## config.mk

```make
export PLATFORM = ihp-sg13g2
export DESIGN_NAME = csi2tx_sync_update_sched
export DESIGN_NICKNAME = d
export VERILOG_FILES = /design/src/rtl/csi2tx_sync_sched_pkg.sv /design/src/rtl/csi2tx_rr_arbiter.sv /design/src/rtl/csi2tx_sync_update_sched.sv
export SDC_FILE = /design/constraint.sdc
export NUM_CORES = 1
export LEC_CHECK = 0
export ABC_AREA = 1
export BUFFER_PORTS_ARGS = -buffer_cell sg13g2_buf_2
export CAP_MARGIN = 20
export CORE_UTILIZATION = 45
export CTS_CLUSTER_DIAMETER = 50
export DETAILED_ROUTE_END_ITERATION = 8
export GPL_TIMING_DRIVEN = 0
export PLACE_DENSITY = 0.86
export RECOVER_POWER = 25
export SLEW_MARGIN = 20
export SYNTH_ARGS = -nofsm -noshare
export SYNTH_HDL_FRONTEND = slang
export SYNTH_SLANG_ARGS = --single-unit
```

## constraint.sdc

```tcl
create_clock -name clk_src -period 1.3 [get_ports clk_src]
set_input_delay 0.065 -clock clk_src [delete_from_list [all_inputs] [get_ports clk_src]]
set_output_delay 0.065 -clock clk_src [all_outputs]
set_load 0.05 [all_outputs]
```

## src/rtl/csi2tx_sync_sched_pkg.sv

```systemverilog
// Shared types and helpers for the CSI-2 TX sync-channel update scheduler.
package csi2tx_sync_sched_pkg;

  typedef enum logic [2:0] {
    IDLE  = 3'd0,
    LOAD  = 3'd1,
    PULSE = 3'd2,
    HOLD  = 3'd3,
    ACK   = 3'd4
  } sched_state_t;

  localparam int MIN_HOLD = 1;

  function automatic int clog2(input int v);
    int r;
    r = 0;
    while ((1 << r) < v) r++;
    return r;
  endfunction

endpackage

```

## src/rtl/csi2tx_rr_arbiter.sv

```systemverilog
// Combinational round-robin search: first set request at or above ptr,
// wrapping modulo NUM_REQ.
module csi2tx_rr_arbiter #(
  parameter int NUM_REQ = 4,
  parameter int ID_W    = 2
) (
  input  logic [NUM_REQ-1:0] req,
  input  logic [ID_W-1:0]    ptr,
  output logic [ID_W-1:0]    win,
  output logic               vld
);

  int idx;

  // Scan from the far end down so the nearest candidate is written last.
  always_comb begin
    win = '0;
    vld = |req;
    idx = 0;
    for (int k = NUM_REQ - 1; k >= 0; k--) begin
      idx = int'(ptr) + k;
      if (idx >= NUM_REQ) idx = idx - NUM_REQ;
      if (req[idx]) win = ID_W'(idx);
    end
  end

endmodule

```

## src/rtl/csi2tx_sync_update_sched.sv

```systemverilog
// Round-robin scheduler sharing one mux-based CDC sync channel; holds
// data for HOLD_CYCLES after the enable pulse, then acks the requester.
module csi2tx_sync_update_sched
  import csi2tx_sync_sched_pkg::*;
#(
  parameter int NUM_REQ     = 4,
  parameter int DATA_WIDTH  = 32,
  parameter int HOLD_CYCLES = 8,
  localparam int ID_W  = (clog2(NUM_REQ) < 1) ? 1 : clog2(NUM_REQ),
  localparam int CNT_W = (clog2(HOLD_CYCLES + 1) < 1) ? 1
                         : clog2(HOLD_CYCLES + 1)
) (
  input  logic                          clk_src,
  input  logic                          rsta,
  input  logic [NUM_REQ-1:0]            req,
  input  logic [NUM_REQ*DATA_WIDTH-1:0] req_data,
  output logic [NUM_REQ-1:0]            req_ack,
  output logic                          busy,
  output logic [ID_W-1:0]               sel_id,
  output logic [DATA_WIDTH-1:0]         sync_data,
  output logic                          sync_enable
);

  generate
    if (HOLD_CYCLES < MIN_HOLD) begin : g_bad_hold
      $error("HOLD_CYCLES must be at least 1");
    end
  endgenerate

  sched_state_t state, state_n;

  logic [ID_W-1:0]    rr_ptr;
  logic [ID_W-1:0]    win;
  logic               win_vld;
  logic [CNT_W-1:0]   cnt;
  logic [ID_W-1:0]    ptr_n;
  logic [NUM_REQ-1:0] ack_mask;

  csi2tx_rr_arbiter #(
    .NUM_REQ (NUM_REQ),
    .ID_W    (ID_W)
  ) u_arb (
    .req (req),
    .ptr (rr_ptr),
    .win (win),
    .vld (win_vld)
  );

  assign ptr_n = (sel_id == ID_W'(NUM_REQ - 1)) ? '0 : sel_id + 1'b1;
  assign ack_mask = NUM_REQ'(1) << sel_id;

  always_comb begin
    state_n = state;
    unique case (state)
      IDLE:    if (win_vld) state_n = LOAD;
      LOAD:    state_n = PULSE;
      PULSE:   state_n = HOLD;
      HOLD:    if (cnt == CNT_W'(1)) state_n = ACK;
      ACK:     state_n = IDLE;
      default: state_n = IDLE;
    endcase
  end

  // Outputs are registered from the next state so they line up with it.
  always_ff @(posedge clk_src) begin
    if (rsta) begin
      state       <= IDLE;
      rr_ptr      <= '0;
      sel_id      <= '0;
      sync_data   <= '0;
      sync_enable <= 1'b0;
      req_ack     <= '0;
      busy        <= 1'b0;
      cnt         <= '0;
    end else begin
      state       <= state_n;
      busy        <= (state_n != IDLE);
      sync_enable <= (state_n == PULSE);
      req_ack     <= (state_n == ACK) ? ack_mask : '0;
      if (state == IDLE && win_vld) begin
        sel_id    <= win;
        sync_data <= req_data[win*DATA_WIDTH +: DATA_WIDTH];
      end
      if (state == PULSE) cnt <= CNT_W'(HOLD_CYCLES);
      else if (state == HOLD) cnt <= cnt - 1'b1;
      if (state == ACK) rr_ptr <= ptr_n;
    end
  end

endmodule

```

==> metrics, run 1 <==
CP Capture Type=register; critical-path cell list=buf_16, inv_8, nand2_2, a21oi_2, nand2b_2, nor2_2, nand2_2, nand2_2, buf_8, buf_16, buf_16, buf_16, nand2_2, nand3_1, nand2_1, nor2b_2, nor2b_2; worst min path class=input pin to register; Arr. time, crit path=around 1.6 ns; TritonRoute pass-1 iters=4; I/O Pins=about 170; LEAKAGE=around 400 nW; Syn Area/Cell=12.7 um^2; Clock Latency Late Sink=0.23 ns; Metal3 WL post-DR=approximately 9.0 mm; post-synthesis register bit count=a little under 50; Syn Std Cell Area=between 7000 and 8000 um^2; Worst Path Max Fanout=8; DP Wirelength=16.7 mm; H-tree Lvls=3; grt total ovfl=0; wire length per cell=between 20 and 25 um; fillers=about 840; Metal4 wire len=938 um; Hold Path Sink=sync_data[13]; vias in the first global route=approximately 4.6k; worst r2r src=rr_ptr[0]; DRT iter0 DRCs=around 210; first-pass GRT wire length=slightly above 30 mm; Max Freq=between 600 and 700 MHz; status=finished with violations; Post-DP Area=between 9000 and 10000 um^2; Worst-path clk slew=~0.050 ns; I/O Buffers=172; reg2reg end=sync_data[14]; commonest non-fill, non-tap cell in the layout=buf_2; Synth area leaders=dfrbpq_1, nand3_1, nand2_1, inv_1, nand2b_2; max-fanout violation count=0; initial antenna violation count=0; Least-Margin Pin Slew=between 0.2 and 0.3 ns; Tot GR Track Use=around a tenth; Place WS=-1.14 ns; Layout area overhead=46.4%; Vias=between 4k and 5k; remaining antenna violation count=0; num rows=33; Post-CTS Hold Fix Bufs=0; Clock Sinks=between 40 and 50; Slowest-stage cell, CP=dfrbpq_2; Die ar.=26800 um^2; fin crit period=~1.5 ns; most frequent cells in the layout=buf_2, nand3_1, inv_1; CTS max path bufs=2; cells after synthesis=between 500 and 600; Die Y=about 160 um; share of Yosys cell area claimed by the top area cell type=32.2%; largest area contributor in the netlist=dfrbpq_1; r2r worst-path depth=17; final worst path period share=115%; Antenna diodes=0; count of different cell masters after synthesis=30; Num CTS Buffers=9; warnings from Yosys=1; failing checks=setup timing; share of layout cells above drive strength 1=between 40% and 50%; max incr delay on CP=about 0.21 ns; largest net degree at the start of global routing=9; final setup margin=-0.196 ns; Worst Hold Depth=4; initial core utilization=a little under half; final hold vios=0; Final Setup Violations=32; DRT Wirelength=between 20 and 25 mm; PwrDens=between 400 and 500 nW/um^2; CTS tree=done; Tap Count=0; residual DRC count=0; CP required=around 1.4 ns; Tot Pwr=4.66 mW; Final Max Tran Viols=0; Crit Path Category=register to register; Via density=5.06; RePlAce Congestion=just under 0.6; maximum VDD drop=roughly 6.5 mV; maxcap violations=0; Max Clock Skew=~0.0036 ns; post-route cell area=between 10000 and 15000 um^2; RSZ-0062 raised after global routing=yes; reg-to-reg slack, setup=-0.20 ns; WL Metal2=about 10 mm; HP Start=req_data[45]; Final nets=around 1.0k; Startpoint Class=register; root buffer cell=buf_4; post-synthesis sequential area ratio=32.2%; die width=164 um; Rel. slew slack=approximately nine tenths; core footprint=16000 um^2
report_power, final:
group,internal (mW),switching (mW)
clock network,0.272,0.355
logic,0.773,0.910
registers,2.28,0.0621
total,3.33,1.33
layer usage:
metal	part of all wire (%)	vias to the layer above	track usage (%)
Metal1	-	2399	-
Metal2	51	1914	25.0
Metal3	44	149	16.3
Metal4	4.6	0	0.205
Metal5	0	-	0
registers in the layout, indices dropped and copies added, names as in the netlist:
signal       cells
busy             1
cnt              4
req_ack          4
rr_ptr           2
sel_id           2
state            3
sync_data       32
sync_enable      1
repair_timing:
action,in CTS,in global routing
setup endpoints to repair,34,35
cloned,0,0
pin swaps,32,20
resized for setup,102,42
setup buffers,25,8
worst max-delay path, delay by kind of cell (launching register included):
| family | cells | cell delay [ns] |
|---|---|---|
| AOI/OAI and AO/OA | 1 | 0.06 |
| and+or+nand+nor | 10 | 0.69 |
| DFF | 1 | 0.21 |
| buffers and inverters | 6 | 0.42 |
layout make-up:
class | instances | area [um^2] | area share, %
repair buffers | 239 | 2850 | 26.2
clock buffers | 9 | 131 | 1.20
flip-flops and latches | 49 | 2400 | 22.0
clock inverters | 7 | 38.1 | 0.350
plain buffers | 32 | 582 | 5.34
tie cells | 49 | 356 | 3.26
multi-input cells | 408 | 4020 | 36.9
inverters | 89 | 513 | 4.71
cell families (layout without fill, tap and decap cells):
group / after synthesis / after routing / synth area share, %
xor gates and xnor gates: 4 / 4 / 0.780
DFF: 49 / 49 / 32.2
buffers and inverters: 127 / 376 / 15.0
other: 1 / 49 / 0.0975
and+or+nand+nor: 370 / 370 / 47.6
AOI/OAI and AO/OA: 34 / 34 / 4.29
cells in the mapped netlist:
library cell,number
nor3_2,1
nand4_1,1
a21oi_1,28
nor4_1,2
inv_8,1
inv_2,2
buf_1,11
nor2_1,11
buf_8,7
nand3b_1,18
tiehi,1
nand2b_1,35
nand2b_2,27
nor2b_2,24
nand2_2,31
xor2_1,2
buf_4,1
nor3_1,5
xnor2_1,2
nand3_1,101
dfrbpq_1,49
nand2_1,96
inv_4,1
buf_2,14
o21ai_1,4
nor2_2,5
nor2b_1,13
inv_1,85
buf_16,5
a21oi_2,2
stage by stage:
stage | util [%] | TNS, ns | cells | hold WS [ns]
floorplan | - | 0 | 633 | 0.248
global placement | 58.5 | -2.25 | 805 | 0.290
detailed placement | 60.2 | -34.43 | 841 | 0.301
CTS | 66.3 | -5.50 | 877 | 0.0593
global route | 68.2 | -8.48 | 882 | 0.0595
finish | 68.2 | -5.20 | 882 | 0.0690
worst max path at each step:
stage | start | endpoint | slack [ns] | cells after the start
2_1_floorplan | rr_ptr[0] | sync_data[19] | 0.02 | 15
5_1_grt | rr_ptr[0] | sync_data[14] | -0.30 | 18
6_report | rr_ptr[0] | sync_data[14] | -0.20 | 17
3_5_place_dp | rr_ptr[0] | sync_data[3] | -1.14 | 18
4_1_cts | rr_ptr[0] | sync_data[27] | -0.20 | 17
3_3_place_gp | rr_ptr[0] | sync_data[23] | -0.1 | 17
(Power assumes the default switching activity.)
==> run 2, diff against run 1 <==
--- a/config.mk
+++ b/config.mk
@@ -5,14 +5,13 @@
 export SDC_FILE = /design/constraint.sdc
 export NUM_CORES = 1
 export LEC_CHECK = 0
-export ABC_AREA = 1
 export BUFFER_PORTS_ARGS = -buffer_cell sg13g2_buf_2
 export CAP_MARGIN = 20
-export CORE_UTILIZATION = 45
+export CORE_UTILIZATION = 43
 export CTS_CLUSTER_DIAMETER = 50
 export DETAILED_ROUTE_END_ITERATION = 8
 export GPL_TIMING_DRIVEN = 0
-export PLACE_DENSITY = 0.86
+export PLACE_DENSITY = 0.89
 export RECOVER_POWER = 25
 export SLEW_MARGIN = 20
 export SYNTH_ARGS = -nofsm -noshare
==> metrics, run 2 <==
Synth area leaders=dfrbpq_1, mux2_1, nand2_1, a22oi_1, buf_8; Die Y=roughly 150 um; Syn Std Cell Area=about 5300 um^2; core footprint=approximately 12000 um^2; Clock Latency Late Sink=between 0.2 and 0.25 ns; top cells by count, synth=nand2_1, mux2_1, dfrbpq_1; initial core utilization=45.3%; DRT Wirelength=16.0 mm; Worst Path Max Fanout=8; cells after synthesis=300; Clock Sinks=49; wire length per cell=about 28 um; registers with the most flip-flops=sync_data x32, cnt x4, req_ack x4; share of Yosys cell area claimed by the top area cell type=a little under half; Final Setup Violations=32; Crit Path Category=register to register; Antenna diodes=0; Tot Pwr=around 4.3 mW; most common cell in the netlist=nand2_1; vias in the first global route=between 3k and 4k; CTS tree=done; Max Freq=roughly 700 MHz; DP Wirelength=13.1 mm; RePlAce Congestion=0.583; CP required=approximately 1.4 ns; critical-path cell list=buf_1, nand2b_1, a21oi_2, a221oi_1, buf_4, buf_16, buf_8, buf_16, buf_16, mux2_1, nand2_2, nand2_2; maxcap violations=0; share of layout cells above drive strength 1=between 30% and 40%; max FFs per register=32; Final Max Tran Viols=0; commonest non-fill, non-tap cell in the layout=buf_2; root buffer cell=buf_4; Max Clock Skew=0.00481 ns; grt total ovfl=0; main flop type after synthesis=dfrbpq_1; remaining antenna violation count=0; largest area contributor in the netlist=dfrbpq_1; die width=146 um; Top reg by flops=sync_data; Final nets=700; count of different cell masters after synthesis=25; DP Cell Count=about 540; warnings from Yosys=1; failing checks=setup timing; largest net degree at the start of global routing=9; Tot GR Track Use=between 10% and 20%; final worst path period share=109%; Place WS=-0.662 ns; maximum VDD drop=a little over 30 mV; first-pass GRT wire length=23.4 mm; PwrDens=roughly 540 nW/um^2; most used cell, CP=buf_16; worst min path class=input pin to register; non-filler cells in the finished layout=around 570; Arr. time, crit path=1.54 ns; Worst-path clk slew=~0.050 ns; max-fanout violation count=0; Rel. slew slack=87.8%; TritonRoute pass-1 iters=4; I/O Buffers=approximately 170; Least-Margin Pin Slew=roughly 0.3 ns; post-synthesis register bit count=between 40 and 50; Via density=about 5.5; CTS max path bufs=2; Slowest-stage cell, CP=dfrbpq_2; Vias=between 3k and 4k; DRT iter0 DRCs=between 200 and 250; setup TNS=-2.28 ns; residual DRC count=0; final setup margin=-0.117 ns; Layout area overhead=53.0%; initial antenna violation count=0; final hold vios=0; H-tree Lvls=3; cell family with most CP delay=buffers and inverters; max incr delay on CP=around 0.2 ns; fin crit period=roughly 1.4 ns; CP Capture Type=register; num rows=28; Startpoint Class=register; Die ar.=about 21000 um^2; Num CTS Buffers=9; RSZ-0062 raised after global routing=yes; post-synthesis sequential area ratio=about 45%; worst hold margin=0.0520 ns; Syn Area/Cell=about 18 um^2; Buf/Inv on CP=6; status=finished with violations; LEAKAGE=approximately 290 nW; Tap Count=0; most frequent cells in the layout=buf_2, mux2_1, nand2_1; I/O Pins=174
run 2: cell types whose count changed after synthesis, moves of 15 or more:
cell | before | now
inv_1 | 85 | 5
nand2_2 | 31 | 0
nand2b_1 | 35 | 5
nand3_1 | 101 | 1
nand2b_2 | 27 | 0
a22oi_1 | 0 | 33
nor2b_2 | 24 | 0
nand2_1 | 96 | 71
a21oi_1 | 28 | 13
mux2_1 | 0 | 65
nand3b_1 | 18 | 0
run 2: path summary, 6_finish.rpt:
check | from | to | slack [ns] | depth (start not counted)
max | rr_ptr[1] | sync_data[8] | -0.12 | 12
min | rsta | rr_ptr[1] | 0.05 | 3
max reg2reg | rr_ptr[1] | sync_data[8] | -0.12 | 12
min reg2reg | cnt[2] | cnt[2] | 0.34 | 2
run 2: worst reg2reg max path, stage delays in order (launching register included):
cell	delay, ns
dfrbpq_2	0.20
buf_1	0.08
nand2b_1	0.08
a21oi_2	0.06
a221oi_1	0.14
buf_4	0.17
buf_16	0.09
buf_8	0.07
buf_16	0.07
buf_16	0.07
mux2_1	0.17
nand2_2	0.05
nand2_2	0.05
run 2: power breakdown:
part	internal, mW	switching (mW)
Sequential	2.31	0.0851
Combinational	0.590	0.733
Clock	0.271	0.346
Total	3.18	1.16
run 2: metrics by stage:
stage | utilization, % | area (um^2)
floorplan | - | 5640
global placement | 61.7 | 7210
detailed placement | 62.8 | 7330
CTS | 67.5 | 7880
global route | 69.3 | 8100
finish | 69.3 | 8100
run 2: logic make-up (layout without fill, tap and decap cells):
logic type / Yosys count / after routing / share of synthesized area (%)
other: 1 / 49 / 0.137
XOR/XNOR: 1 / 1 / 0.274
AND/OR/NAND/NOR: 108 / 108 / 15.8
multiplexers: 65 / 65 / 22.3
flip-flops: 49 / 49 / 45.4
AO/OA/AOI/OAI: 53 / 53 / 10.4
buffers and inverters: 23 / 246 / 5.73
run 2: final cells by class:
cell class,instances,area (um^2)
fill,555,3590
multi-input combinational,227,2660
sequential,49,2400
timing repair buffer,209,2140
tie,49,356
buffer,16,343
clock buffer,9,131
clock inverter,7,38.1
inverter,5,27.2
run 2: repair_timing:
| action | in CTS | in global routing |
|---|---|---|
| endpoints found under the setup margin | 33 | 33 |
| setup buffers | 11 | 8 |
| gates resized for setup | 45 | 28 |
| pin swaps | 29 | 19 |
| hold buffers | 0 | 0 |
run 2: per-layer routing:
metal	wire length [um]	track usage, %	vias to the layer above
Metal1	-	-	1581
Metal5	0	0	-
Metal4	892	0.130	0
Metal3	6720	14.8	132
Metal2	8430	26.6	1417
==> run 3, diff against run 2 <==
--- a/config.mk
+++ b/config.mk
@@ -5,12 +5,11 @@
 export SDC_FILE = /design/constraint.sdc
 export NUM_CORES = 1
 export LEC_CHECK = 0
-export BUFFER_PORTS_ARGS = -buffer_cell sg13g2_buf_2
+export BUFFER_PORTS_ARGS = -buffer_cell sg13g2_buf_4
 export CAP_MARGIN = 20
 export CORE_UTILIZATION = 43
 export CTS_CLUSTER_DIAMETER = 50
 export DETAILED_ROUTE_END_ITERATION = 8
-export GPL_TIMING_DRIVEN = 0
 export PLACE_DENSITY = 0.89
 export RECOVER_POWER = 25
 export SLEW_MARGIN = 20
==> metrics, run 3 (synthesis results as in run 2) <==
Least-Margin Pin Slew=slightly above 0.3 ns; share of layout cells above drive strength 1=34.6%; DP Wirelength=roughly 13 mm; core footprint=~12000 um^2; num rows=28; Crit Path Category=register to register; wire length per cell=27.2 um; Flop pwr share=between 50% and 60%; DRT Wirelength=roughly 15 mm; Rel. slew slack=about 90%; Top reg by flops=sync_data; Vias=about 2.9k; cell internal pwr=~3.2 mW; CTS tree=done; max FFs per register=32; combinational power share=a little under a third; first-pass GRT wire length=roughly 22 mm; Layout area overhead=62.6%; I/O Pins=~170; Clock Latency Late Sink=0.23 ns; RePlAce Congestion=around 0.58; final setup margin=roughly 0.0043 ns; vias in the first global route=~3.1k; Final Max Tran Viols=0; Psw=between 1 and 1.5 mW; Tot Pwr=between 4 and 5 mW; die width=between 100 and 150 um; Metal3 WL post-DR=between 6 and 7 mm; maximum VDD drop=between 4 and 5 mV; status=finished, final reports clean; LEAKAGE=274 nW; most frequent cells in the layout=buf_4, nand2_1, mux2_1; Worst-path clk slew=roughly 0.050 ns; initial core utilization=45.3%; I/O Buffers=roughly 170; root buffer cell=buf_4; DP Cell Count=approximately 540; area of the multi-input gates=2600 um^2; final hold vios=0; Final nets=roughly 700; Seq. cell area=2400 um^2; max-fanout violation count=0; initial antenna violation count=0; Final Setup Violations=0; registers with the most flip-flops=sync_data x32, cnt x4, req_ack x4; non-filler cells in the finished layout=roughly 570; Tot GR Track Use=a little under a tenth; PwrDens=~510 nW/um^2; maxcap violations=0; WL Metal2=~8.4 mm; final worst path period share=99.7%; Antenna diodes=0; Tap Count=0; grt total ovfl=0; Clk network pwr share=between 10% and 20%; fin crit period=approximately 1.3 ns; commonest non-fill, non-tap cell in the layout=buf_4; Max Clock Skew=between 0.006 and 0.007 ns; H-tree Lvls=3; TritonRoute pass-1 iters=4; Die Y=~150 um; Num CTS Buffers=9; Metal4 wire len=between 400 and 500 um; Worst Path Max Fanout=8; Final Util=73.6%; CP Capture Type=register; Startpoint Class=register; DRT iter0 DRCs=a little under 200; worst min path class=input pin to register; fillers=slightly above 500; CP required=approximately 1.4 ns; largest net degree at the start of global routing=9; residual DRC count=0; switching share of power=approximately 26%; Die ar.=roughly 21000 um^2; CTS max path bufs=2; Max Freq=772 MHz; RSZ-0062 raised after global routing=yes; remaining antenna violation count=0; Via density=slightly above 5; Place WS=-0.0648 ns; Clock Sinks=a little under 50; Arr. time, crit path=1.41 ns
==> run 3: per-layer routing <==
| metal | vias to the layer above | global-route usage, % | share of wire [%] |
|---|---|---|---|
| Metal5 | - | 0 | 0 |
| Metal4 | 0 | 0.411 | 3.2 |
| Metal3 | 73 | 14.4 | 42 |
| Metal2 | 1285 | 24.1 | 54 |
| Metal1 | 1577 | - | - |
==> run 3: power groups by stage <==
stage	sequential, mW	combinational [mW]	clock (mW)
2_1_floorplan	2.70	0.452	0
6_report	2.40	1.34	0.621
4_1_cts	2.40	1.32	0.637
3_3_place_gp	2.42	1.27	0
5_1_grt	2.41	1.42	0.698
3_5_place_dp	2.43	1.31	0
==> run 3: metrics by stage <==
stage               cell area [um^2]  hold WS (ns)  TNS [ns]
floorplan                       5640         0.209         0
global route                    8610        0.0908     -1.11
global placement                8260         0.221         0
detailed placement              8260         0.222    -0.387
finish                          8610         0.104         0
CTS                             8480        0.0926   -0.0190
==> run 3: final timing paths <==
check	depth (start not counted)	to	slack [ns]	startpoint
hold reg to reg	2	rr_ptr[0]	0.31	rr_ptr[0]
hold / removal	4	sync_data[25]	0.10	req_data[57]
setup / recovery	7	sync_data[21]	0.004	rr_ptr[1]
setup reg to reg	7	sync_data[21]	0.004	rr_ptr[1]
==> run 3: what timing repair did <==
action	4_1_cts	5_1_grt
cloned	0	0
hold endpoints to repair	3	0
resized for setup	4	21
endpoints found under the setup margin	20	32
pin swaps	1	23
hold buffers	1	0
setup buffers	2	9
==> run 3: area by class of cell <==
class                      count  area share (%)
clock inverter                 7           0.443
inverter                       5           0.316
tie                           49            4.13
timing repair buffer         223            35.4
sequential                    49            27.9
clock buffer                   9            1.52
multi-input combinational    227            30.3
==> run 3: critical path: stages (launching register included) <==
cell and delay, ns:
dfrbpq_2 0.21, mux2_1 0.16, a221oi_1 0.17, buf_4 0.20
buf_16 0.10, mux2_1 0.15, a22oi_1 0.10, nand2_2 0.07
